This design was run with modified .lib files in place of the original ASAP7 PDK's. Gate delays, capacitances and power were changed (see the excerpt below), so these are not the results of the original ASAP7. The PDK's .lef, .gds and wire RC files are unchanged.

File: src/rtl/intern_link_buffer.sv
//==============================================================================
// Module      : intern_link_buffer
// Description : Per-VC buffered link stage with on/off and allocatable
//               back-pressure, replaying flits round-robin to the next link.
// Revision    : 1.0 - initial release
//==============================================================================
`default_nettype none

package noc_params;
    localparam int VC_NUM  = 4;
    localparam int VC_SIZE = $clog2(VC_NUM);
    localparam int DATA_W  = 16;

    typedef enum logic [1:0] {
        HEAD     = 2'b00,
        BODY     = 2'b01,
        TAIL     = 2'b10,
        HEADTAIL = 2'b11
    } flit_label_t;

    typedef struct packed {
        flit_label_t        flit_label;
        logic [VC_SIZE-1:0] vc_id;
        logic [DATA_W-1:0]  data;
    } flit_t;
endpackage

module intern_link_buffer
    import noc_params::*;
#(
    parameter int BUFFER_SIZE    = 8,
    parameter int ON_OFF_LATENCY = 2
) (
    input  logic              clk,
    input  logic              rst,
    input  flit_t             rx_port_data,
    input  logic              rx_port_is_valid,
    output logic [VC_NUM-1:0] rx_port_is_on_off,
    output logic [VC_NUM-1:0] rx_port_is_allocatable,
    output flit_t             tx_port_data,
    output logic              tx_port_is_valid,
    input  logic [VC_NUM-1:0] tx_port_is_on_off,
    input  logic [VC_NUM-1:0] tx_port_is_allocatable,
    output logic              overflow_err
);

    localparam int c_ptr_w = $clog2(BUFFER_SIZE);
    localparam int c_cnt_w = $clog2(BUFFER_SIZE + 1);
    localparam logic [c_cnt_w-1:0] c_full_cnt  = c_cnt_w'(BUFFER_SIZE);
    localparam logic [c_cnt_w-1:0] c_on_off_th = c_cnt_w'(BUFFER_SIZE - ON_OFF_LATENCY);

    typedef enum logic [0:0] {
        RX_IDLE = 1'b0,
        RX_BUSY = 1'b1
    } rx_state_e;

    flit_t              r_mem_q    [VC_NUM][BUFFER_SIZE];
    logic [c_ptr_w-1:0] r_rd_ptr_q [VC_NUM];
    logic [c_ptr_w-1:0] w_rd_ptr_d [VC_NUM];
    logic [c_ptr_w-1:0] r_wr_ptr_q [VC_NUM];
    logic [c_ptr_w-1:0] w_wr_ptr_d [VC_NUM];
    logic [c_cnt_w-1:0] r_count_q  [VC_NUM];
    logic [c_cnt_w-1:0] w_count_d  [VC_NUM];
    rx_state_e          r_rx_state_q [VC_NUM];
    rx_state_e          w_rx_state_d [VC_NUM];
    logic [VC_NUM-1:0]  r_tx_open_q, w_tx_open_d;
    logic [VC_SIZE-1:0] r_rr_ptr_q, w_rr_ptr_d;
    flit_t              r_tx_data_q, w_tx_data_d;
    logic               r_tx_valid_q, w_tx_valid_d;
    logic               r_overflow_q, w_overflow_d;

    flit_t              w_front [VC_NUM];
    logic [VC_NUM-1:0]  w_eligible;
    logic               w_grant;
    logic [VC_SIZE-1:0] w_grant_vc;
    logic [VC_SIZE-1:0] w_scan_vc;
    logic [VC_SIZE-1:0] w_wr_vc;
    logic               w_accept;
    logic               w_front_is_head;

    // Eligibility and round-robin pick starting at r_rr_ptr_q.
    always_comb begin
        w_grant    = 1'b0;
        w_grant_vc = '0;
        w_scan_vc  = '0;
        w_eligible = '0;
        w_front_is_head = 1'b0;
        for (int v = 0; v < VC_NUM; v++) begin
            w_front[v]      = r_mem_q[v][r_rd_ptr_q[v]];
            w_front_is_head = (w_front[v].flit_label == HEAD) || (w_front[v].flit_label == HEADTAIL);
            w_eligible[v]   = (r_count_q[v] != '0) && tx_port_is_on_off[v] &&
                              (!w_front_is_head || (!r_tx_open_q[v] && tx_port_is_allocatable[v]));
        end
        for (int i = 0; i < VC_NUM; i++) begin
            w_scan_vc = VC_SIZE'((int'(r_rr_ptr_q) + i) % VC_NUM);
            if (!w_grant && w_eligible[w_scan_vc]) begin
                w_grant    = 1'b1;
                w_grant_vc = w_scan_vc;
            end
        end
    end

    // A full VC still accepts when it is being drained in the same cycle.
    always_comb begin
        w_wr_vc  = rx_port_data.vc_id;
        w_accept = rx_port_is_valid &&
                   ((r_count_q[w_wr_vc] != c_full_cnt) || (w_grant && (w_grant_vc == w_wr_vc)));
    end

    always_comb begin
        w_rd_ptr_d   = r_rd_ptr_q;
        w_wr_ptr_d   = r_wr_ptr_q;
        w_count_d    = r_count_q;
        w_rx_state_d = r_rx_state_q;
        w_tx_open_d  = r_tx_open_q;
        w_rr_ptr_d   = r_rr_ptr_q;
        w_tx_valid_d = w_grant;
        w_tx_data_d  = r_tx_data_q;
        w_overflow_d = r_overflow_q | (rx_port_is_valid & ~w_accept);

        if (w_grant) begin
            w_tx_data_d             = w_front[w_grant_vc];
            w_rd_ptr_d[w_grant_vc]  = r_rd_ptr_q[w_grant_vc] + 1'b1;
            w_rr_ptr_d              = (w_grant_vc == VC_SIZE'(VC_NUM - 1)) ? '0 : w_grant_vc + 1'b1;
            case (w_front[w_grant_vc].flit_label)
                HEAD:           w_tx_open_d[w_grant_vc] = 1'b1;
                TAIL, HEADTAIL: w_tx_open_d[w_grant_vc] = 1'b0;
                default:        w_tx_open_d[w_grant_vc] = r_tx_open_q[w_grant_vc];
            endcase
        end

        if (w_accept) begin
            w_wr_ptr_d[w_wr_vc] = r_wr_ptr_q[w_wr_vc] + 1'b1;
        end

        for (int v = 0; v < VC_NUM; v++) begin
            w_count_d[v] = r_count_q[v]
                         + c_cnt_w'(w_accept && (w_wr_vc == VC_SIZE'(v)))
                         - c_cnt_w'(w_grant && (w_grant_vc == VC_SIZE'(v)));
            // The VC is released once its closing flit is presented on tx.
            if (r_tx_valid_q && (r_tx_data_q.vc_id == VC_SIZE'(v)) &&
                ((r_tx_data_q.flit_label == TAIL) || (r_tx_data_q.flit_label == HEADTAIL))) begin
                w_rx_state_d[v] = RX_IDLE;
            end
            if (w_accept && (w_wr_vc == VC_SIZE'(v)) &&
                ((rx_port_data.flit_label == HEAD) || (rx_port_data.flit_label == HEADTAIL))) begin
                w_rx_state_d[v] = RX_BUSY;
            end
        end
    end

    always_ff @(posedge clk) begin
        if (rst) begin
            r_rd_ptr_q   <= '{default: '0};
            r_wr_ptr_q   <= '{default: '0};
            r_count_q    <= '{default: '0};
            r_rx_state_q <= '{default: RX_IDLE};
            r_tx_open_q  <= '0;
            r_rr_ptr_q   <= '0;
            r_tx_data_q  <= '0;
            r_tx_valid_q <= 1'b0;
            r_overflow_q <= 1'b0;
        end else begin
            r_rd_ptr_q   <= w_rd_ptr_d;
            r_wr_ptr_q   <= w_wr_ptr_d;
            r_count_q    <= w_count_d;
            r_rx_state_q <= w_rx_state_d;
            r_tx_open_q  <= w_tx_open_d;
            r_rr_ptr_q   <= w_rr_ptr_d;
            r_tx_data_q  <= w_tx_data_d;
            r_tx_valid_q <= w_tx_valid_d;
            r_overflow_q <= w_overflow_d;
        end
    end

    always_ff @(posedge clk) begin
        if (!rst && w_accept) begin
            r_mem_q[w_wr_vc][r_wr_ptr_q[w_wr_vc]] <= rx_port_data;
        end
    end

    for (genvar v = 0; v < VC_NUM; v++) begin : g_vc_flags
        assign rx_port_is_on_off[v]      = (r_count_q[v] < c_on_off_th);
        assign rx_port_is_allocatable[v] = (r_rx_state_q[v] == RX_IDLE);
    end

    assign tx_port_data     = r_tx_data_q;
    assign tx_port_is_valid = r_tx_valid_q;
    assign overflow_err     = r_overflow_q;

endmodule

`default_nettype wire

File: config.mk
export PLATFORM = asap7
export DESIGN_NAME = intern_link_buffer
export DESIGN_NICKNAME = d
export VERILOG_FILES = /design/src/rtl/intern_link_buffer.sv
export SDC_FILE = /design/constraint.sdc
export NUM_CORES = 1
export LEC_CHECK = 0
export ABC_AREA = 1
export ABC_CLOCK_PERIOD_IN_PS = 790
export BUFFER_PORTS_ARGS = -buffer_cell BUFx4_ASAP7_75t_R
export CAP_MARGIN = 20
export CORE_MARGIN = 2
export CORE_UTILIZATION = 65
export CORNER = WC
export DETAILED_ROUTE_END_ITERATION = 7
export GPL_TIMING_DRIVEN = 0
export MAX_ROUTING_LAYER = M5
export PLACE_DENSITY = 0.89
export SLEW_MARGIN = 20
export SYNTH_ARGS = -nofsm -noshare
export SYNTH_HDL_FRONTEND = slang
export SYNTH_SLANG_ARGS = --single-unit
export WC_NLDM_LIB_FILES = /design/modified/asap7sc7p5t_AO_RVT_SS_nldm_211120.lib /design/modified/asap7sc7p5t_INVBUF_RVT_SS_nldm_220122.lib /design/modified/asap7sc7p5t_OA_RVT_SS_nldm_211120.lib /design/modified/asap7sc7p5t_SIMPLE_RVT_SS_nldm_211120.lib /design/modified/asap7sc7p5t_SEQ_RVT_SS_nldm_220123.lib
File: constraint.sdc
# times in ps, capacitances in fF
create_clock -name clk -period 790 [get_ports clk]
set_clock_uncertainty 15 [all_clocks]
set_input_delay 39.5 -clock clk [delete_from_list [all_inputs] [get_ports clk]]
set_output_delay 39.5 -clock clk [all_outputs]
set_load 0.5 [all_outputs]
File: asap7_excerpts/config.mk
# From asap7/config.mk (excerpt)
# The design's config.mk overrides what is set with ?=.
export DONT_USE_CELLS          = *x1p*_ASAP7* *xp*_ASAP7*
export DONT_USE_CELLS          += SDF* ICG*
export PLACE_DENSITY ?= 0.60
export MIN_ROUTING_LAYER       ?= M2
export MIN_CLK_ROUTING_LAYER   ?= M4
export MAX_ROUTING_LAYER       ?= M7
File: asap7_excerpts/tech.lef
# From asap7/lef/asap7_tech_1x_201209.lef (excerpt)
LAYER M1
  TYPE ROUTING ;
  DIRECTION VERTICAL ;
  PITCH 0.036 ;
  WIDTH 0.018 ;
END M1
LAYER M2
  TYPE ROUTING ;
  DIRECTION HORIZONTAL ;
  WIDTH 0.018 ;
  PITCH 0.045 0.036 ;
END M2
LAYER M3
  TYPE ROUTING ;
  DIRECTION VERTICAL ;
  PITCH 0.036 ;
  WIDTH 0.018 ;
END M3
LAYER M4
  TYPE ROUTING ;
  DIRECTION HORIZONTAL ;
  PITCH 0.048 ;
  WIDTH 0.024 ;
END M4
LAYER M5
  TYPE ROUTING ;
  DIRECTION VERTICAL ;
  PITCH 0.048 ;
  WIDTH 0.024 ;
END M5
LAYER M6
  TYPE ROUTING ;
  DIRECTION HORIZONTAL ;
  PITCH 0.064 ;
  WIDTH 0.032 ;
END M6
LAYER M7
  TYPE ROUTING ;
  DIRECTION VERTICAL ;
  PITCH 0.064 ;
  WIDTH 0.032 ;
  TYPE ROUTING ;
  DIRECTION VERTICAL ;
END M7
# From asap7/lef/asap7sc7p5t_28_R_1x_220121a.lef (excerpt)
SITE asap7sc7p5t
  CLASS CORE ;
  SIZE 0.054 BY 0.270 ;
END asap7sc7p5t
File: asap7_excerpts/setRC.tcl
# From asap7/setRC.tcl (excerpt)
# Resistance in kohm and capacitance in fF, per um of wire. Final timing uses extracted values instead.
set_layer_rc -layer M2 -resistance 4.62311E-02 -capacitance 1.84542E-01
set_layer_rc -layer M3 -resistance 3.63251E-02 -capacitance 1.53955E-01
set_layer_rc -layer M4 -resistance 2.03083E-02 -capacitance 1.89434E-01
set_layer_rc -layer M5 -resistance 1.93005E-02 -capacitance 1.71593E-01
set_layer_rc -layer M6 -resistance 1.18619E-02 -capacitance 1.76146E-01
set_layer_rc -layer M7 -resistance 1.25311E-02 -capacitance 1.47030E-01
set_wire_rc -signal -resistance 3.23151E-02 -capacitance 1.73323E-01
set_wire_rc -clock -resistance 5.13971E-02 -capacitance 1.44549E-01
File: asap7_excerpts/modified/cells.lib
/* Modified .lib (not the original ASAP7 values) */
/* Excerpt of the modified library that the flow read. Cells: for some kinds of gate, the type with
   the most instances after synthesis of run 1. It also covers part of the worst setup path after
   layout of run 1. Delay tables are given for some arcs of that path, cut to the rows and columns
   near its slews and loads. The other tables are samples, cut to their first index points. Units
   and nominal conditions, the same in each file, are given once. Other cells, attributes and tables
   are omitted. */
/* /design/modified/asap7sc7p5t_AO_RVT_SS_nldm_211120.lib (modified) */
library (asap7sc7p5t_AO_RVT_SS_nldm_211120) {
  delay_model : table_lookup;
  capacitive_load_unit (1,ff);
  leakage_power_unit : "1pW";
  time_unit : "1ps";
  voltage_unit : "1V";
  nom_voltage : 0.63;
  lu_table_template (delay_template_7x7_x1) {
    variable_1 : input_net_transition;
    variable_2 : total_output_net_capacitance;
  }
  power_lut_template (power_template_7x7_x1) {
    variable_1 : input_transition_time;
    variable_2 : total_output_net_capacitance;
  }
  cell (AO21x1_ASAP7_75t_R) {
    area : 0.08748;
    leakage_power () {
      value : 1515.79;
    }
    pin (Y) {
      direction : output;
      function : "(A1 * A2) + (B)";
      timing () {
        related_pin : "A1";
        timing_sense : positive_unate;
        timing_type : combinational;
        cell_rise (delay_template_7x7_x1) {
          index_1 ("5, 10");
          index_2 ("0.72, 1.44");
          values ( \
            "20.1149, 24.3952", \
            "21.1443, 25.4271" \
          );
        }
      }
      internal_power () {
        related_pin : "B";
        when : "(!A1 * !A2)";
        rise_power (power_template_7x7_x1) {
          index_1 ("5, 10");
          index_2 ("0.72, 1.44, 2.88");
          values ( \
            "0.132934, 0.137294, 0.140627", \
            "0.129083, 0.133612, 0.13726" \
          );
        }
      }
    }
    pin (A1) {
      direction : input;
      capacitance : 0.493926;
    }
    pin (A2) {
      direction : input;
      capacitance : 0.507122;
    }
    pin (B) {
      direction : input;
      capacitance : 0.507975;
    }
  }
}
/* /design/modified/asap7sc7p5t_INVBUF_RVT_SS_nldm_220122.lib (modified) */
library (asap7sc7p5t_INVBUF_RVT_SS_nldm_211120) {
  lu_table_template (delay_template_7x7_x1) {
    variable_1 : input_net_transition;
    variable_2 : total_output_net_capacitance;
  }
  cell (BUFx2_ASAP7_75t_R) {
    area : 0.0729;
    leakage_power () {
      value : 3507.77;
    }
    pin (Y) {
      direction : output;
      function : "A";
      timing () {
        related_pin : "A";
        timing_sense : positive_unate;
        timing_type : combinational;
        cell_fall (delay_template_7x7_x1) {
          index_1 ("10, 20, 40, 80, 160");
          index_2 ("5.76, 11.52, 23.04");
          values ( \
            "22.618, 30.4353, 45.6071", \
            "24.5739, 32.405, 47.5925", \
            "28.3577, 36.1076, 51.2596", \
            "34.6802, 42.5538, 57.6866", \
            "43.0336, 51.11, 66.3406" \
          );
        }
      }
    }
    pin (A) {
      direction : input;
      capacitance : 0.440655;
    }
  }
  cell (INVx1_ASAP7_75t_R) {
    area : 0.04374;
    leakage_power () {
      value : 707.158;
    }
    pin (Y) {
      direction : output;
      function : "!A";
      timing () {
        related_pin : "A";
        timing_sense : negative_unate;
        timing_type : combinational;
        cell_rise (delay_template_7x7_x1) {
          index_1 ("5, 10, 20");
          index_2 ("0.72, 1.44, 2.88, 5.76");
          values ( \
            "5.86226, 8.62775, 14.0884, 24.9655", \
            "6.90625, 9.69081, 15.1577, 26.0194", \
            "8.9739, 11.817, 17.2962, 28.145" \
          );
        }
      }
    }
    pin (A) {
      direction : input;
      capacitance : 0.526677;
    }
  }
}
/* /design/modified/asap7sc7p5t_OA_RVT_SS_nldm_211120.lib (modified) */
library (asap7sc7p5t_OA_RVT_SS_nldm_211120) {
  lu_table_template (delay_template_7x7_x1) {
    variable_1 : input_net_transition;
    variable_2 : total_output_net_capacitance;
  }
  power_lut_template (power_template_7x7_x1) {
    variable_1 : input_transition_time;
    variable_2 : total_output_net_capacitance;
  }
  cell (OAI21x1_ASAP7_75t_R) {
    area : 0.11664;
    leakage_power () {
      value : 2940.18;
    }
    pin (Y) {
      direction : output;
      function : "(!A1 * !A2) + (!B)";
      timing () {
        related_pin : "A2";
        timing_sense : negative_unate;
        timing_type : combinational;
        cell_fall (delay_template_7x7_x1) {
          index_1 ("20, 40");
          index_2 ("0.72, 1.44, 2.88, 5.76");
          values ( \
            "9.39992, 11.4975, 15.4552, 23.4114", \
            "11.8979, 14.3193, 18.766, 26.8088" \
          );
        }
      }
      internal_power () {
        related_pin : "B";
        when : "(!A1 * A2)";
        rise_power (power_template_7x7_x1) {
          index_1 ("5, 10, 20");
          index_2 ("0.72, 1.44");
          values ( \
            "0.252504, 0.255663", \
            "0.248015, 0.251168", \
            "0.241963, 0.246209" \
          );
        }
      }
    }
    pin (A1) {
      direction : input;
      capacitance : 0.709486;
    }
    pin (A2) {
      direction : input;
      capacitance : 0.603313;
    }
    pin (B) {
      direction : input;
      capacitance : 0.805616;
    }
  }
}
/* /design/modified/asap7sc7p5t_SIMPLE_RVT_SS_nldm_211120.lib (modified) */
library (asap7sc7p5t_SIMPLE_RVT_SS_nldm_211120) {
  lu_table_template (delay_template_7x7_x1) {
    variable_1 : input_net_transition;
    variable_2 : total_output_net_capacitance;
  }
  cell (AND2x2_ASAP7_75t_R) {
    area : 0.08748;
    leakage_power () {
      value : 3365.11;
    }
    pin (Y) {
      direction : output;
      function : "(A * B)";
      timing () {
        related_pin : "B";
        timing_sense : positive_unate;
        timing_type : combinational;
        cell_fall (delay_template_7x7_x1) {
          index_1 ("20, 40");
          index_2 ("1.44, 2.88");
          values ( \
            "27.304, 31.1116", \
            "33.1369, 36.8748" \
          );
        }
      }
    }
    pin (A) {
      direction : input;
      capacitance : 0.322197;
    }
    pin (B) {
      direction : input;
      capacitance : 0.353079;
    }
  }
  cell (FAx1_ASAP7_75t_R) {
    area : 0.20412;
    leakage_power () {
      value : 4311.11;
    }
    pin (CON) {
      direction : output;
      function : "(!A * !B) + (!A * !CI) + (!B * !CI)";
      timing () {
        related_pin : "A";
        timing_sense : negative_unate;
        timing_type : combinational;
        cell_rise (delay_template_7x7_x1) {
          index_1 ("5, 10");
          index_2 ("0.72, 1.44");
          values ( \
            "27.5729, 36.3937", \
            "29.1835, 38.0313" \
          );
        }
      }
    }
    pin (SN) {
      direction : output;
      function : "(A * B * !CI) + (A * !B * CI) + (!A * B * CI) + (!A * !B * !CI)";
    }
    pin (A) {
      direction : input;
      capacitance : 1.27788;
    }
    pin (B) {
      direction : input;
      capacitance : 1.39823;
    }
    pin (CI) {
      direction : input;
      capacitance : 1.06104;
    }
  }
  cell (NAND2x1_ASAP7_75t_R) {
    area : 0.08748;
    leakage_power () {
      value : 1560.45;
    }
    pin (Y) {
      direction : output;
      function : "(!A) + (!B)";
    }
    pin (A) {
      direction : input;
      capacitance : 0.693674;
    }
    pin (B) {
      direction : input;
      capacitance : 0.693333;
    }
  }
  cell (NAND2x2_ASAP7_75t_R) {
    area : 0.1458;
    pin (Y) {
      direction : output;
      function : "(!A) + (!B)";
      timing () {
        related_pin : "B";
        timing_sense : negative_unate;
        timing_type : combinational;
        cell_rise (delay_template_7x7_x1) {
          index_1 ("20, 40");
          index_2 ("1.44, 2.88");
          values ( \
            "16.9981, 21.5962", \
            "22.338, 28.3944" \
          );
        }
      }
    }
    pin (A) {
      direction : input;
      capacitance : 1.34342;
    }
    pin (B) {
      direction : input;
      capacitance : 1.43321;
    }
  }
  cell (NOR2x1_ASAP7_75t_R) {
    area : 0.08748;
    leakage_power () {
      value : 1866.49;
    }
    pin (Y) {
      direction : output;
      function : "(!A * !B)";
      timing () {
        related_pin : "A";
        timing_sense : negative_unate;
        timing_type : combinational;
        cell_fall (delay_template_7x7_x1) {
          index_1 ("10, 20");
          index_2 ("0.72, 1.44");
          values ( \
            "13.5856, 17.2466", \
            "17.2317, 20.9068" \
          );
        }
      }
    }
    pin (A) {
      direction : input;
      capacitance : 0.864989;
    }
    pin (B) {
      direction : input;
      capacitance : 0.879202;
    }
  }
  cell (OR2x2_ASAP7_75t_R) {
    area : 0.08748;
    leakage_power () {
      value : 2287.33;
    }
    pin (Y) {
      direction : output;
      function : "(A) + (B)";
      timing () {
        related_pin : "B";
        timing_sense : positive_unate;
        timing_type : combinational;
        cell_fall (delay_template_7x7_x1) {
          index_1 ("40, 80, 160");
          index_2 ("1.44, 2.88, 5.76");
          values ( \
            "31.5253, 35.1604, 41.1564", \
            "38.452, 42.2497, 48.4424", \
            "47.6069, 51.6188, 58.0077" \
          );
        }
      }
    }
    pin (A) {
      direction : input;
      capacitance : 0.406809;
    }
    pin (B) {
      direction : input;
      capacitance : 0.418666;
    }
  }
  cell (XOR2x2_ASAP7_75t_R) {
    area : 0.16038;
    leakage_power () {
      value : 2896.55;
    }
    pin (Y) {
      direction : output;
      function : "(A * !B) + (!A * B)";
      timing () {
        related_pin : "A";
        timing_sense : positive_unate;
        timing_type : combinational;
        when : "!B";
        cell_rise (delay_template_7x7_x1) {
          index_1 ("5, 10");
          index_2 ("1.44, 2.88, 5.76");
          values ( \
            "29.8049, 35.3138, 44.8057", \
            "31.1191, 36.6163, 46.1015" \
          );
        }
      }
    }
    pin (A) {
      direction : input;
      capacitance : 0.643914;
    }
    pin (B) {
      direction : input;
      capacitance : 0.684879;
    }
  }
}
/* /design/modified/asap7sc7p5t_SEQ_RVT_SS_nldm_220123.lib (modified) */
library (asap7sc7p5t_SEQ_RVT_SS_nldm_220123) {
  lu_table_template (delay_template_7x7) {
    variable_1 : input_net_transition;
    variable_2 : total_output_net_capacitance;
  }
  power_lut_template (passive_power_template_7x1) {
    variable_1 : input_transition_time;
  }
  cell (DFFHQNx1_ASAP7_75t_R) {
    area : 0.2916;
    leakage_power () {
      value : 3872.34;
    }
    pin (QN) {
      direction : output;
      function : "IQN";
      timing () {
        related_pin : "CLK";
        timing_sense : non_unate;
        timing_type : rising_edge;
        cell_rise (delay_template_7x7) {
          index_1 ("5, 10, 20, 40");
          index_2 ("1.44, 2.88, 5.76");
          values ( \
            "52.8089, 61.4423, 76.009", \
            "54.0522, 62.6896, 77.2538", \
            "56.5881, 65.2223, 79.7923", \
            "61.2789, 69.9129, 84.4801" \
          );
        }
      }
    }
    pin (CLK) {
      direction : input;
      capacitance : 0.388575;
      internal_power () {
        when : "(!D * !QN)";
        fall_power (passive_power_template_7x1) {
          index_1 ("5, 10");
          values ( \
            "0.528023, 0.525563" \
          );
        }
      }
    }
    pin (D) {
      direction : input;
      capacitance : 0.456512;
    }
    ff (IQN,IQNN) {
      clocked_on : "CLK";
      next_state : "!D";
    }
  }
}
(results with the modified .lib)
The excerpt's cells in the synthesized netlist of run 1:

Cells by type
* AO21x1: number 881, area 77.070 um2
* OAI21x1: number 789, area 92.029 um2
* DFFHQNx1: number 712, area 207.619 um2
* INVx1: number 689, area 30.137 um2
* BUFx2: number 337, area 24.567 um2
* NAND2x1: number 303, area 26.506 um2
* NOR2x1: number 179, area 15.659 um2
* NAND2x2: number 66, area 9.623 um2
* AND2x2: number 53, area 4.636 um2
* OR2x2: number 23, area 2.012 um2
* XOR2x2: number 11, area 1.764 um2
* FAx1: number 4, area 0.816 um2
* types not in the excerpt (28): number 291, area 33.170 um2
* all cells: number 4338, area 525.609 um2

Slew, load and delay along the final worst setup path of run 1:

With extracted wires. A load is pins plus wire; the timer also models wire resistance, so a delay can differ from the table's value at that load.

* kind: register to register
* clock arrival at the launching flip-flop: 71.7 ps

Arc by arc
* DFFHQNx1: arc CLK -> QN, edge in and out rise -> rise, input wire delay 0.0 ps, input slew 14.2 ps, load 3.59 fF, cell delay 67.1 ps
* INVx1: arc A -> Y, edge in and out rise -> fall, input wire delay 0.6 ps, input slew 48.5 ps, load 6.55 fF, cell delay 30.9 ps
* OAI21x1: arc B -> Y, edge in and out fall -> rise, input wire delay 0.7 ps, input slew 44.7 ps, load 1.03 fF, cell delay 12.4 ps
* NOR2x1: arc A -> Y, edge in and out rise -> fall, input wire delay 0.1 ps, input slew 16.5 ps, load 0.89 fF, cell delay 16.8 ps
* OAI22x1: arc B1 -> Y, edge in and out fall -> rise, input wire delay 0.1 ps, input slew 17.2 ps, load 5.37 fF, cell delay 31.3 ps
* OAI21x1: arc B -> Y, edge in and out rise -> fall, input wire delay 0.3 ps, input slew 59.4 ps, load 0.71 fF, cell delay 15.3 ps
* INVx1: arc A -> Y, edge in and out fall -> rise, input wire delay 0.1 ps, input slew 15.9 ps, load 3.06 fF, cell delay 16.8 ps
* OAI21x1: arc A2 -> Y, edge in and out rise -> fall, input wire delay 0.7 ps, input slew 29.1 ps, load 2.70 fF, cell delay 16.4 ps
* AND2x2: arc B -> Y, edge in and out fall -> fall, input wire delay 0.1 ps, input slew 21.8 ps, load 1.60 fF, cell delay 28.2 ps
* OAI22x1: arc B2 -> Y, edge in and out fall -> rise, input wire delay 0.1 ps, input slew 13.3 ps, load 4.97 fF, cell delay 29.7 ps
* NOR2x2: arc A -> Y, edge in and out rise -> fall, input wire delay 0.3 ps, input slew 55.6 ps, load 11.19 fF, cell delay 51.8 ps
* INVx2: arc A -> Y, edge in and out fall -> rise, input wire delay 2.0 ps, input slew 74.2 ps, load 5.84 fF, cell delay 27.7 ps
* OAI21x1: arc B -> Y, edge in and out rise -> fall, input wire delay 0.4 ps, input slew 35.1 ps, load 0.65 fF, cell delay 12.4 ps
* INVx1: arc A -> Y, edge in and out fall -> rise, input wire delay 0.1 ps, input slew 15.9 ps, load 0.86 fF, cell delay 8.6 ps
* OAI21x1: arc B -> Y, edge in and out rise -> fall, input wire delay 0.1 ps, input slew 10.4 ps, load 1.56 fF, cell delay 10.6 ps
* OAI21x1: arc A1 -> Y, edge in and out fall -> rise, input wire delay 0.2 ps, input slew 20.2 ps, load 5.12 fF, cell delay 29.8 ps
* NAND2x1: arc B -> Y, edge in and out rise -> fall, input wire delay 0.5 ps, input slew 53.8 ps, load 4.20 fF, cell delay 38.5 ps
* OR5x1: arc A -> Y, edge in and out fall -> fall, input wire delay 0.7 ps, input slew 50.7 ps, load 7.07 fF, cell delay 76.3 ps
* BUFx2: arc A -> Y, edge in and out fall -> fall, input wire delay 3.0 ps, input slew 67.3 ps, load 12.56 fF, cell delay 40.3 ps
* OR2x2: arc B -> Y, edge in and out fall -> fall, input wire delay 3.9 ps, input slew 42.4 ps, load 0.93 fF, cell delay 30.6 ps
* BUFx2: arc A -> Y, edge in and out fall -> fall, input wire delay 0.0 ps, input slew 10.6 ps, load 9.87 fF, cell delay 27.4 ps
* NAND2x2: arc B -> Y, edge in and out fall -> rise, input wire delay 1.2 ps, input slew 32.8 ps, load 0.51 fF, cell delay 16.9 ps

* arrival: 722.7 ps
* data required time: 825.7 ps
* slack: 103.0 ps

(results with the modified .lib)
==> results of run 1 <==
registers in the layout (all words and copies together) (netlist names):
signal,cells
r_tx_open_q,4
r_mem_q,640
r_rx_state_q,4
overflow_err,1
tx_port_is_valid,1
tx_port_data,20
r_rr_ptr_q,2
r_rd_ptr_q,12
r_count_q,16
r_wr_ptr_q,12
through the flow:
step / setup slack, ps / total power [mW] / area [µm²] / std cells / hold WS [ps]
floorplan: 226 / 2.82 / 526 / 4338 / 29.2
global placement: 123 / 3.08 / 537 / 4640 / 30.6
detailed placement: 122 / 3.10 / 537 / 4640 / 31.1
CTS: 123 / 3.97 / 556 / 4730 / 1.05
global route: 77.6 / 4.07 / 556 / 4730 / 0.549
finish: 103 / 4.01 / 556 / 4730 / 4.24
critical path, delay by kind of cell, from the launching register on:
kind | cells | cell delay, ps
buffers and inverters | 6 | 152
AND/OR/NAND/NOR | 7 | 259
flip-flops | 1 | 67
AO/OA/AOI/OAI | 8 | 158
per-layer routing:
layer  wire length [µm]  up-vias
M7                    0        -
M6                    0        0
M5                  459        0
M4                 2590      294
M3                 6850     3648
M2                 4330    20762
M1                    -    14112
cell families after synthesis:
group / after synthesis
compound gates: 1827
buf+inv: 1097
flops: 712
simple gates: 683
xor+xnor: 15
fa+ha+maj: 4
layout by cell type (no fill, tap or decap), types with 3 or more instances in the layout:
cell type,n
AO21x1,881
OAI21x1,789
DFFHQNx1,712
INVx1,689
BUFx2,352
NAND2x1,303
NOR2x1,179
NAND2x2,66
OA21x2,63
AND2x2,53
BUFx3,41
BUFx4,41
BUFx16f,40
OA211x2,28
AOI21x1,25
AND3x1,25
OR2x2,23
OAI22x1,17
OR3x1,17
AO221x1,15
BUFx4f,14
XOR2x2,11
BUFx6f,11
INVx2,10
BUFx12f,7
INVx6,6
INVx3,5
NAND3x1,5
BUFx8,5
AND4x1,4
FAx1,4
XNOR2x2,3
cell type report:
| class | instances | area, µm² |
|---|---|---|
| plain buffers | 401 | 32.2 |
| clock buffers | 57 | 15.0 |
| clock inverters | 21 | 2.39 |
| fillers | 3975 | 240 |
| inverters | 696 | 30.6 |
| multi-input cells | 2529 | 255 |
| flip-flops and latches | 712 | 208 |
| well taps | 261 | 7.61 |
| repair buffers | 53 | 5.06 |
path summary, 6_finish.rpt:
check                                 endpoint  slack (ps)
worst max-delay path            r_mem_q[3][36]         103
worst min-delay path             r_mem_q[2][7]           4
worst max register to register  r_mem_q[3][36]         103
worst min register to register  r_mem_q[2][97]          33
power by group through the flow:
stage	Clock [mW]	Sequential [mW]	Combinational (mW)
3_5_place_dp	0	1.40	1.70
4_1_cts	0.873	1.38	1.71
2_1_floorplan	0	1.39	1.43
5_1_grt	0.897	1.39	1.78
3_3_place_gp	0	1.40	1.68
6_report	0.883	1.38	1.74
==> out/summary.txt, run 1 <==
run status = complete, no violations
first-pass GRT wire length = 20100 µm
cells traversed along the worst timing path = INVx1 -> OAI21x1 -> NOR2x1 -> OAI22x1 -> OAI21x1 -> INVx1 -> OAI21x1 -> AND2x2 -> OAI22x1 -> NOR2x2 -> INVx2 -> OAI21x1 -> INVx1 -> OAI21x1 -> OAI21x1 -> NAND2x1 -> OR5x1 -> BUFx2 -> OR2x2 -> BUFx2 -> NAND2x2
total wire length = 14200 µm
Unique masters post-synth = 40
Tcrit/Tclk final = 0.870
Global Route M3 Usage = 0.324
Inserted Clock Buffers = 43
vias in the first global route = 33265
Synth warnings = 1
part of the power in combinational logic = 0.435
horizontal extent of the die = 32.4 µm
TritonCTS Sinks = 712
GRT overflow = 0
Mapped Cells = 4338
proportion of layout cells with a drive suffix above 1 = 0.177
Post-Route Setup TNS = 0 ps
most heavily used metal layer in global routing = M2
proportion of power drawn by the clock network = 0.220
synthesized flop and latch total = 712
number of failing setup endpoints in the final timing report = 0
cell with the largest stage delay on the worst path = OR5x1
clk slew on worst S/H paths = 14 ps
Overall Global Routing Usage = 0.205
antenna-violating nets left = 0
standard cell core area = 796 µm²
Hold Fails Final Rpt = 0
Worst Max-Slew Pin Slew = 171 ps
number of diodes added for antenna fixing = 0
post-cts repair resize count = 0
post-synthesis net count = 4373
launch point of the worst path = r_rd_ptr_q[10]
CTS Hold Buffers Added = 12
complex-gate fraction of the synthesized area = 0.357
clock tree from TritonCTS = built
ranking of synthesized cells by instance count = 881 x AO21x1, 789 x OAI21x1, 712 x DFFHQNx1
source-to-sink clock delay at the later pin of the worst-skew pair = 73 ps
most common cell type on the critical path = OAI21x1
most numerous cell in the Yosys netlist = AO21x1
proportion of netlist area held by the largest area contributor = 0.395
Internal Pwr Total = 2.86 mW
site row count = 104
category of the worst setup path launch point = flop
Final #Nets = 4471
standby leakage power = 9720 nW
post-route minimum period = 687 ps
detailed-routing iteration count for the pre-antenna-repair pass = 4
hold-critical path depth = 2
CP max FO = 10
GRT M4 Usage = 0.0643
CTS max path bufs = 3
net load switching power = 1.15 mW
PwrDens = 7220 mW/mm²
Setup Fix Bufs, Post-CTS = 0
arrival time at the worst endpoint = 723 ps
area fraction in and, or, nand and nor cells after synthesis = 0.123
number of max-slew violations in the final report = 0
Max Cap Viol = 0
Routed WL per cell = 3.01 µm
logic depth of the worst register-to-register path = 21
adder-cell area share of the yosys netlist = 0.00155
slowest stage delay, CP = 76 ps
Net Sw Frac = 0.286
Layout Area Growth over Synthesis = 5.71%
Main synth FF type = DFFHQNx1
fraction of synthesized cell area in xor and xnor cells = 0.00460
setup repair after global routing missed its margin = false
PortBufs = 41
largest cells by area after synthesis = DFFHQNx1 40%, OAI21x1 18%, AO21x1 15%
1st-iter DRT viols = 799
final core utilization = 0.698
H-Tree Depth = 2
worst flop-to-flop path startpoint = r_rd_ptr_q[10]
initial standard-cell utilization of the core = 0.660
fraction of power consumed by sequential logic = 0.345
via/cell ratio = 8.21
total vias in the final route = 38816
number of ports placed on the die boundary = 61
maximum achievable frequency = 1.46 GHz
vertical die dimension = 32.4 µm
Clk Tree Root Cell = BUFx8
worst slew slack as a fraction of its limit = 0.465
category of the worst setup path capture point = flop
DP Wirelength = 10300 µm
mean instance size in the synthesized netlist = 0.121 µm²
Global Route M2 Usage = 0.347
DRC violations left = 0
path class of the lowest-slack min-delay path = input pin to flop
total die area = 0.00105 mm²
maximum number of pins on one net before global-route repair = 25
Worst Setup Path Type = flop to flop
source of the worst hold timing path = rx_port_data[7]
data required time at the worst endpoint = 826 ps
fraction of the yosys area taken by sequential cells = 0.395
main combinational cell family by area after synthesis = compound AO/OA/AOI/OAI gates
peak ir drop on the vdd network = 3.89 mV
area of the mapped netlist = 526 µm²
post-synthesis cell type with the largest combined area = DFFHQNx1
final weighted congestion in routability-driven placement = 0.734
async set-or-reset flop fraction in the synthesized netlist = 0
(Power assumes the default switching activity.)
==> inputs of run 2 (changes only) <==
--- a/config.mk
+++ b/config.mk
@@ -16,6 +16,7 @@
 export GPL_TIMING_DRIVEN = 0
 export MAX_ROUTING_LAYER = M5
 export PLACE_DENSITY = 0.89
+export REMOVE_ABC_BUFFERS = 1
 export SLEW_MARGIN = 20
 export SYNTH_ARGS = -nofsm -noshare
 export SYNTH_HDL_FRONTEND = slang
(results with the modified .lib)
==> run 2 against run 1 <==
Net effect: the flow now finishes with violations (negative setup slack); wire length down 17%; cell count down 5.8%; critical path depth up 5; utilization down 1.4 points; maximum frequency down 14%; combinational power down 3%; die area unchanged; hold slack worse by 0.15 ps; global-route usage down 3.5 points; via count down 6.3%; setup slack worse by 120 ps; critical path type unchanged; critical endpoint is now r_mem_q[2][117]; largest cell class unchanged.
==> out/summary.txt, run 2 (synthesis results as in run 1) <==
maximum number of pins on one net before global-route repair = 65
internal reg-to-reg setup slack = -13 ps
standby leakage power = 9570 nW
total die area = 0.00105 mm²
proportion of layout cells with a drive suffix above 1 = 0.131
H-Tree Depth = 2
path class of the lowest-slack min-delay path = input pin to flop
worst flop-to-flop path startpoint = r_rd_ptr_q[9]
post-route minimum period = 803 ps
worst slew slack as a fraction of its limit = 0.269
category of the worst setup path capture point = flop
Hold Fails Final Rpt = 0
Hold Crit Endpoint = r_mem_q[3][91]
most common cell type on the critical path = OAI21x1
commonest cells after routing, fill and taps aside = 881 x AO21x1, 789 x OAI21x1, 700 x DFFHQNx1, 676 x INVx1, 304 x NAND2x1
Worst Max-Slew Pin Slew = 234 ps
Net Sw Frac = 0.276
Max Cap Viol = 0
commonest non-fill, non-tap cell in the layout = AO21x1
setup repair after global routing missed its margin = true
endpoint of the worst-slack reg-to-reg timing path = r_mem_q[2][117]
Routed WL per cell = 2.65 µm
PwrDens = 7140 mW/mm²
Clk Tree Root Cell = BUFx8
number of failing setup endpoints in the final timing report = 23
category of the worst setup path launch point = flop
part of the power in combinational logic = 0.432
DRC violations left = 0
CP top delay family = simple AND/OR/NAND/NOR gates
Internal Pwr Total = 2.81 mW
final instance area = 544 µm²
CTS max path bufs = 3
Setup WS post-layout = -13.3 ps
horizontal extent of the die = 32.4 µm
CP max FO = 64
standard cell core area = 796 µm²
Layout Area Growth over Synthesis = 3.57%
PortBufs = 60
hold-critical path depth = 3
DP Wirelength = 7520 µm
instance area at placement = 522 µm²
Inserted Clock Buffers = 41
detailed-routing iteration count for the pre-antenna-repair pass = 4
Final #Nets = 4202
buffering stage count on the worst path with inverters included = 10
Overall Global Routing Usage = 0.171
site row count = 104
total vias in the final route = 36367
TritonCTS Sinks = 712
slowest stage delay, CP = 80 ps
post-layout power = 3.89 mW
violated checks = negative setup slack
max FFs per register = 640
clk slew on worst S/H paths = 12 ps
initial standard-cell utilization of the core = 0.660
net load switching power = 1.07 mW
vias in the first global route = 32144
number of diodes added for antenna fixing = 0
first-pass GRT wire length = 17600 µm
logic depth of the worst register-to-register path = 26
run status = finished, violations left
source-to-sink clock delay at the later pin of the worst-skew pair = 70 ps
total wire length = 11800 µm
antenna-violating nets left = 0
final weighted congestion in routability-driven placement = 0.613
proportion of power drawn by the clock network = 0.208
Worst Setup Path Type = flop to flop
vertical die dimension = 32.4 µm
number of ports placed on the die boundary = 61
1st-iter DRT viols = 789
via/cell ratio = 8.16
data required time at the worst endpoint = 824 ps
number of max-slew violations in the final report = 0
maximum achievable frequency = 1.24 GHz
fraction of power consumed by sequential logic = 0.360
source of the worst hold timing path = rx_port_data[11]
Tcrit/Tclk final = 1.02
peak ir drop on the vdd network = 3.29 mV
GRT overflow = 0
clock tree from TritonCTS = built
arrival time at the worst endpoint = 837 ps
cell with the largest stage delay on the worst path = DFFHQNx3
run 2: cell types whose count changed in the layout (fill, tap and decap cells not counted), moves of 12 or more:
cell      before  now
BUFx3         41   21
DFFHQNx1     712  700
BUFx4         41   60
OR2x2         23   10
BUFx2        352   24
OR2x6          0   12
BUFx6f        11   57
INVx1        689  676
run 2: layout make-up:
class / instances / area, µm²
Inverter: 696 / 31.2
Fill cell: 3643 / 252
Clock inverter: 17 / 1.49
Clock buffer: 55 / 13.8
Timing Repair Buffer: 182 / 25.3
Multi-Input combinational cell: 2534 / 257
Sequential cell: 712 / 208
Tap cell: 261 / 7.61
run 2: repair_timing:
action / CTS / global route
gates resized for setup: 56 / 9
endpoints found under the hold margin: 147 / 0
hold buffers: 19 / 0
setup buffers: 17 / 12
pin swaps: 6 / 4
cloned: 5 / 0
setup endpoints to repair: 691 / 376
run 2: metrics by stage:
stage / cells / worst slack (ps) / hold slack (ps) / util / TNS [ps]
after global routing: 4457 / -4.75 / 1.55 / 0.684 / -5.86
final: 4457 / -13.3 / 4.09 / 0.684 / -85.5
after detailed placement: 4330 / -227 / 31.1 / 0.656 / -104669
after global placement: 4258 / -914 / 30.4 / 0.637 / -478454
after floorplan: 3937 / -405 / 18.9 / - / -207153
after CTS: 4443 / 1.25 / 1.74 / 0.682 / 0
run 2: how the worst max path moves through the flow:
stage                   from               to  slack [ps]  cells after the start
6_report       r_rd_ptr_q[9]  r_mem_q[2][117]         -13                     26
5_1_grt        r_rd_ptr_q[3]  r_mem_q[2][117]          -5                     27
4_1_cts        r_rd_ptr_q[1]  r_mem_q[2][117]           1                     24
3_5_place_dp   r_rd_ptr_q[9]  r_mem_q[2][122]        -227                     23
3_3_place_gp   r_rd_ptr_q[3]  r_mem_q[0][116]        -914                     21
2_1_floorplan  r_rd_ptr_q[3]  r_mem_q[0][116]        -405                     21
run 2: power groups by stage:
stage	logic, mW	registers [mW]	clock network, mW
final	1.68	1.40	0.808
after global routing	1.73	1.41	0.827
after CTS	1.64	1.40	0.803
after detailed placement	1.57	1.43	0
after global placement	1.50	1.46	0
after floorplan	1.28	1.43	0
run 2: worst min-delay path, delay by kind of cell:
kind                   cells  cell delay (ps)
buffers and inverters      2               37
AOI/OAI and AO/OA          1               23
run 2: metal layers:
layer	global-route usage	wire length, µm	part of all wire	vias to the layer above
M4	0.0270	1690	0.14	226
M7	-	0	0	-
M3	0.285	6010	0.51	2834
M1	-	-	-	13574
M6	-	0	0	0
M5	0.0250	335	0.028	0
M2	0.295	3760	0.32	19733
==> inputs of run 3 (changes only) <==
--- a/config.mk
+++ b/config.mk
@@ -14,8 +14,10 @@
 export CORNER = WC
 export DETAILED_ROUTE_END_ITERATION = 7
 export GPL_TIMING_DRIVEN = 0
+export HOLD_SLACK_MARGIN = 12.0
 export MAX_ROUTING_LAYER = M5
 export PLACE_DENSITY = 0.89
+export RECOVER_POWER = 100
 export REMOVE_ABC_BUFFERS = 1
 export SLEW_MARGIN = 20
 export SYNTH_ARGS = -nofsm -noshare
(results with the modified .lib)
==> run 3 against run 2 <==
Net effect: the flow still finishes with violations (negative setup slack); count of clock-buffer cells in the layout unchanged; combinational power about the same; total power grew 0.13%; sequential power barely moved; critical endpoint unchanged; utilization is 0.21 points higher; largest power group unchanged; register-to-register slack is essentially flat; final area rose by 0.31%; wire length increased by 1.3%.
==> out/summary.txt, run 3 (synthesis results as in run 1) <==
Overall Global Routing Usage = 0.173
number of failing setup endpoints in the final timing report = 47
1st-iter DRT viols = 789
category of the worst setup path capture point = flop
final cell count without fillers = 4480
total die area = 0.00105 mm²
site row count = 104
Inserted Clock Buffers = 41
setup repair after global routing missed its margin = true
source-to-sink clock delay at the later pin of the worst-skew pair = 70 ps
vias in the first global route = 32202
H-Tree Depth = 2
Routed WL per cell = 2.67 µm
first-pass GRT wire length = 17800 µm
GRT overflow = 0
Tcrit/Tclk final = 1.02
proportion of layout cells with a drive suffix above 1 = 0.136
worst slack after detailed placement = -227 ps
CP max FO = 64
peak ir drop on the vdd network = 3.29 mV
violated checks = negative setup slack
standard cell core area = 796 µm²
TritonCTS Sinks = 712
Hold Fails Final Rpt = 0
clock tree from TritonCTS = built
path class of the lowest-slack min-delay path = input pin to flop
clk slew on worst S/H paths = 12 ps
vertical die dimension = 32.4 µm
Worst Max-Slew Pin Slew = 238 ps
commonest non-fill, non-tap cell in the layout = AO21x1
DP Wirelength = 7520 µm
Worst Setup Path Type = flop to flop
arrival time at the worst endpoint = 836 ps
CTS max path bufs = 3
maximum number of pins on one net before global-route repair = 65
post-route minimum period = 803 ps
Setup WS post-layout = -12.6 ps
fillcell total = 3646
DRC violations left = 0
detailed-routing iteration count for the pre-antenna-repair pass = 4
max FFs per register = 640
antenna-violating nets left = 0
category of the worst setup path launch point = flop
run status = finished, violations left
maximum achievable frequency = 1.25 GHz
Max Cap Viol = 0
PwrDens = 7130 mW/mm²
Final #Nets = 4225
data required time at the worst endpoint = 824 ps
total vias in the final route = 36525
Clk Tree Root Cell = BUFx8
initial standard-cell utilization of the core = 0.660
cell count after placement = 4330
worst slew slack as a fraction of its limit = 0.256
number of max-slew violations in the final report = 0
horizontal extent of the die = 32.4 µm
PortBufs = 60
total wire length = 12000 µm
number of ports placed on the die boundary = 61
via/cell ratio = 8.15
standby leakage power = 9610 nW
commonest cells after routing, fill and taps aside = 881 x AO21x1, 789 x OAI21x1, 700 x DFFHQNx1, 676 x INVx1, 304 x NAND2x1
Layout Area Growth over Synthesis = 3.89%
final weighted congestion in routability-driven placement = 0.613
number of diodes added for antenna fixing = 0
run 3: cell types whose count changed in the layout (fill, tap and decap cells not counted), sizes merged:
cell	change
BUF	+23
run 3: where the power goes:
| part | switching, mW | internal, mW |
|---|---|---|
| clock network | 0.266 | 0.541 |
| registers | 0.0862 | 1.31 |
| logic | 0.723 | 0.957 |
| total | 1.08 | 2.81 |
run 3: metrics by stage:
step | total power [mW] | setup TNS, ps | area, µm² | util | hold WS, ps
finish | 3.89 | -148 | 546 | 0.686 | 19.1
CTS | 3.85 | 0 | 544 | 0.684 | 13.5
detailed placement | 3.00 | -104669 | 522 | 0.656 | 31.1
global route | 3.97 | -5.14 | 546 | 0.686 | 14.6
floorplan | 2.70 | -207153 | 493 | - | 18.9
global placement | 2.95 | -478454 | 507 | 0.637 | 30.4
run 3: metal layers:
| layer | part of all wire | GRT usage | vias to the layer above | routed length (µm) |
|---|---|---|---|---|
| M6 | 0 | - | 0 | 0 |
| M7 | 0 | - | - | 0 |
| M4 | 0.14 | 0.0274 | 273 | 1680 |
| M1 | - | - | 13619 | - |
| M5 | 0.032 | 0.0265 | 0 | 387 |
| M2 | 0.32 | 0.297 | 19798 | 3790 |
| M3 | 0.51 | 0.289 | 2835 | 6090 |
run 3: what timing repair did:
| item | CTS | global route |
|---|---|---|
| pin swaps | 6 | 4 |
| hold buffers | 42 | 0 |
| gates cloned | 5 | 0 |
| setup buffers | 17 | 12 |
| endpoints found under the hold margin | 151 | 0 |
| resized for setup | 56 | 9 |
| setup endpoints to repair | 691 | 379 |
run 3: layout make-up:
class	count	area (µm²)	share of cell area
clock buffer	55	13.8	0.0253
timing repair buffer	205	26.9	0.0493
multi-input combinational	2534	257	0.471
clock inverter	17	1.49	0.00272
tap	261	7.61	0.0139
sequential	712	208	0.381
inverter	696	31.2	0.0572
run 3: worst paths after layout:
path	endpoint	start	slack, ps	cells past startpoint
worst max-delay path	r_mem_q[2][117]	r_rd_ptr_q[9]	-13	26
worst min-delay path	r_mem_q[1][83]	rx_port_data[3]	19	4
worst max register to register	r_mem_q[2][117]	r_rd_ptr_q[9]	-13	26
worst min register to register	r_mem_q[1][16]	r_mem_q[1][16]	31	1
run 3: critical path, stage by stage, from the launching register on:
cell and delay, ps:
DFFHQNx3 80, BUFx16f 22, BUFx16f 27, CKINVDCx8 27, OAI21x1 19, NOR2x1 18, OAI21x1 9, INVx1 9
OAI21x1 7, INVx1 8, OAI21x1 14, AND2x2 28, OAI22x1 29, OAI21x1 19, NAND2x1 21, OAI21x1 29
INVx3 25, OAI21x1 13, OAI21x1 33, NAND2x2 31, OR5x2 75, BUFx6f 22, BUFx6f 17, BUFx6f 17
BUFx6f 17, OR2x4 53, NAND2x1 25
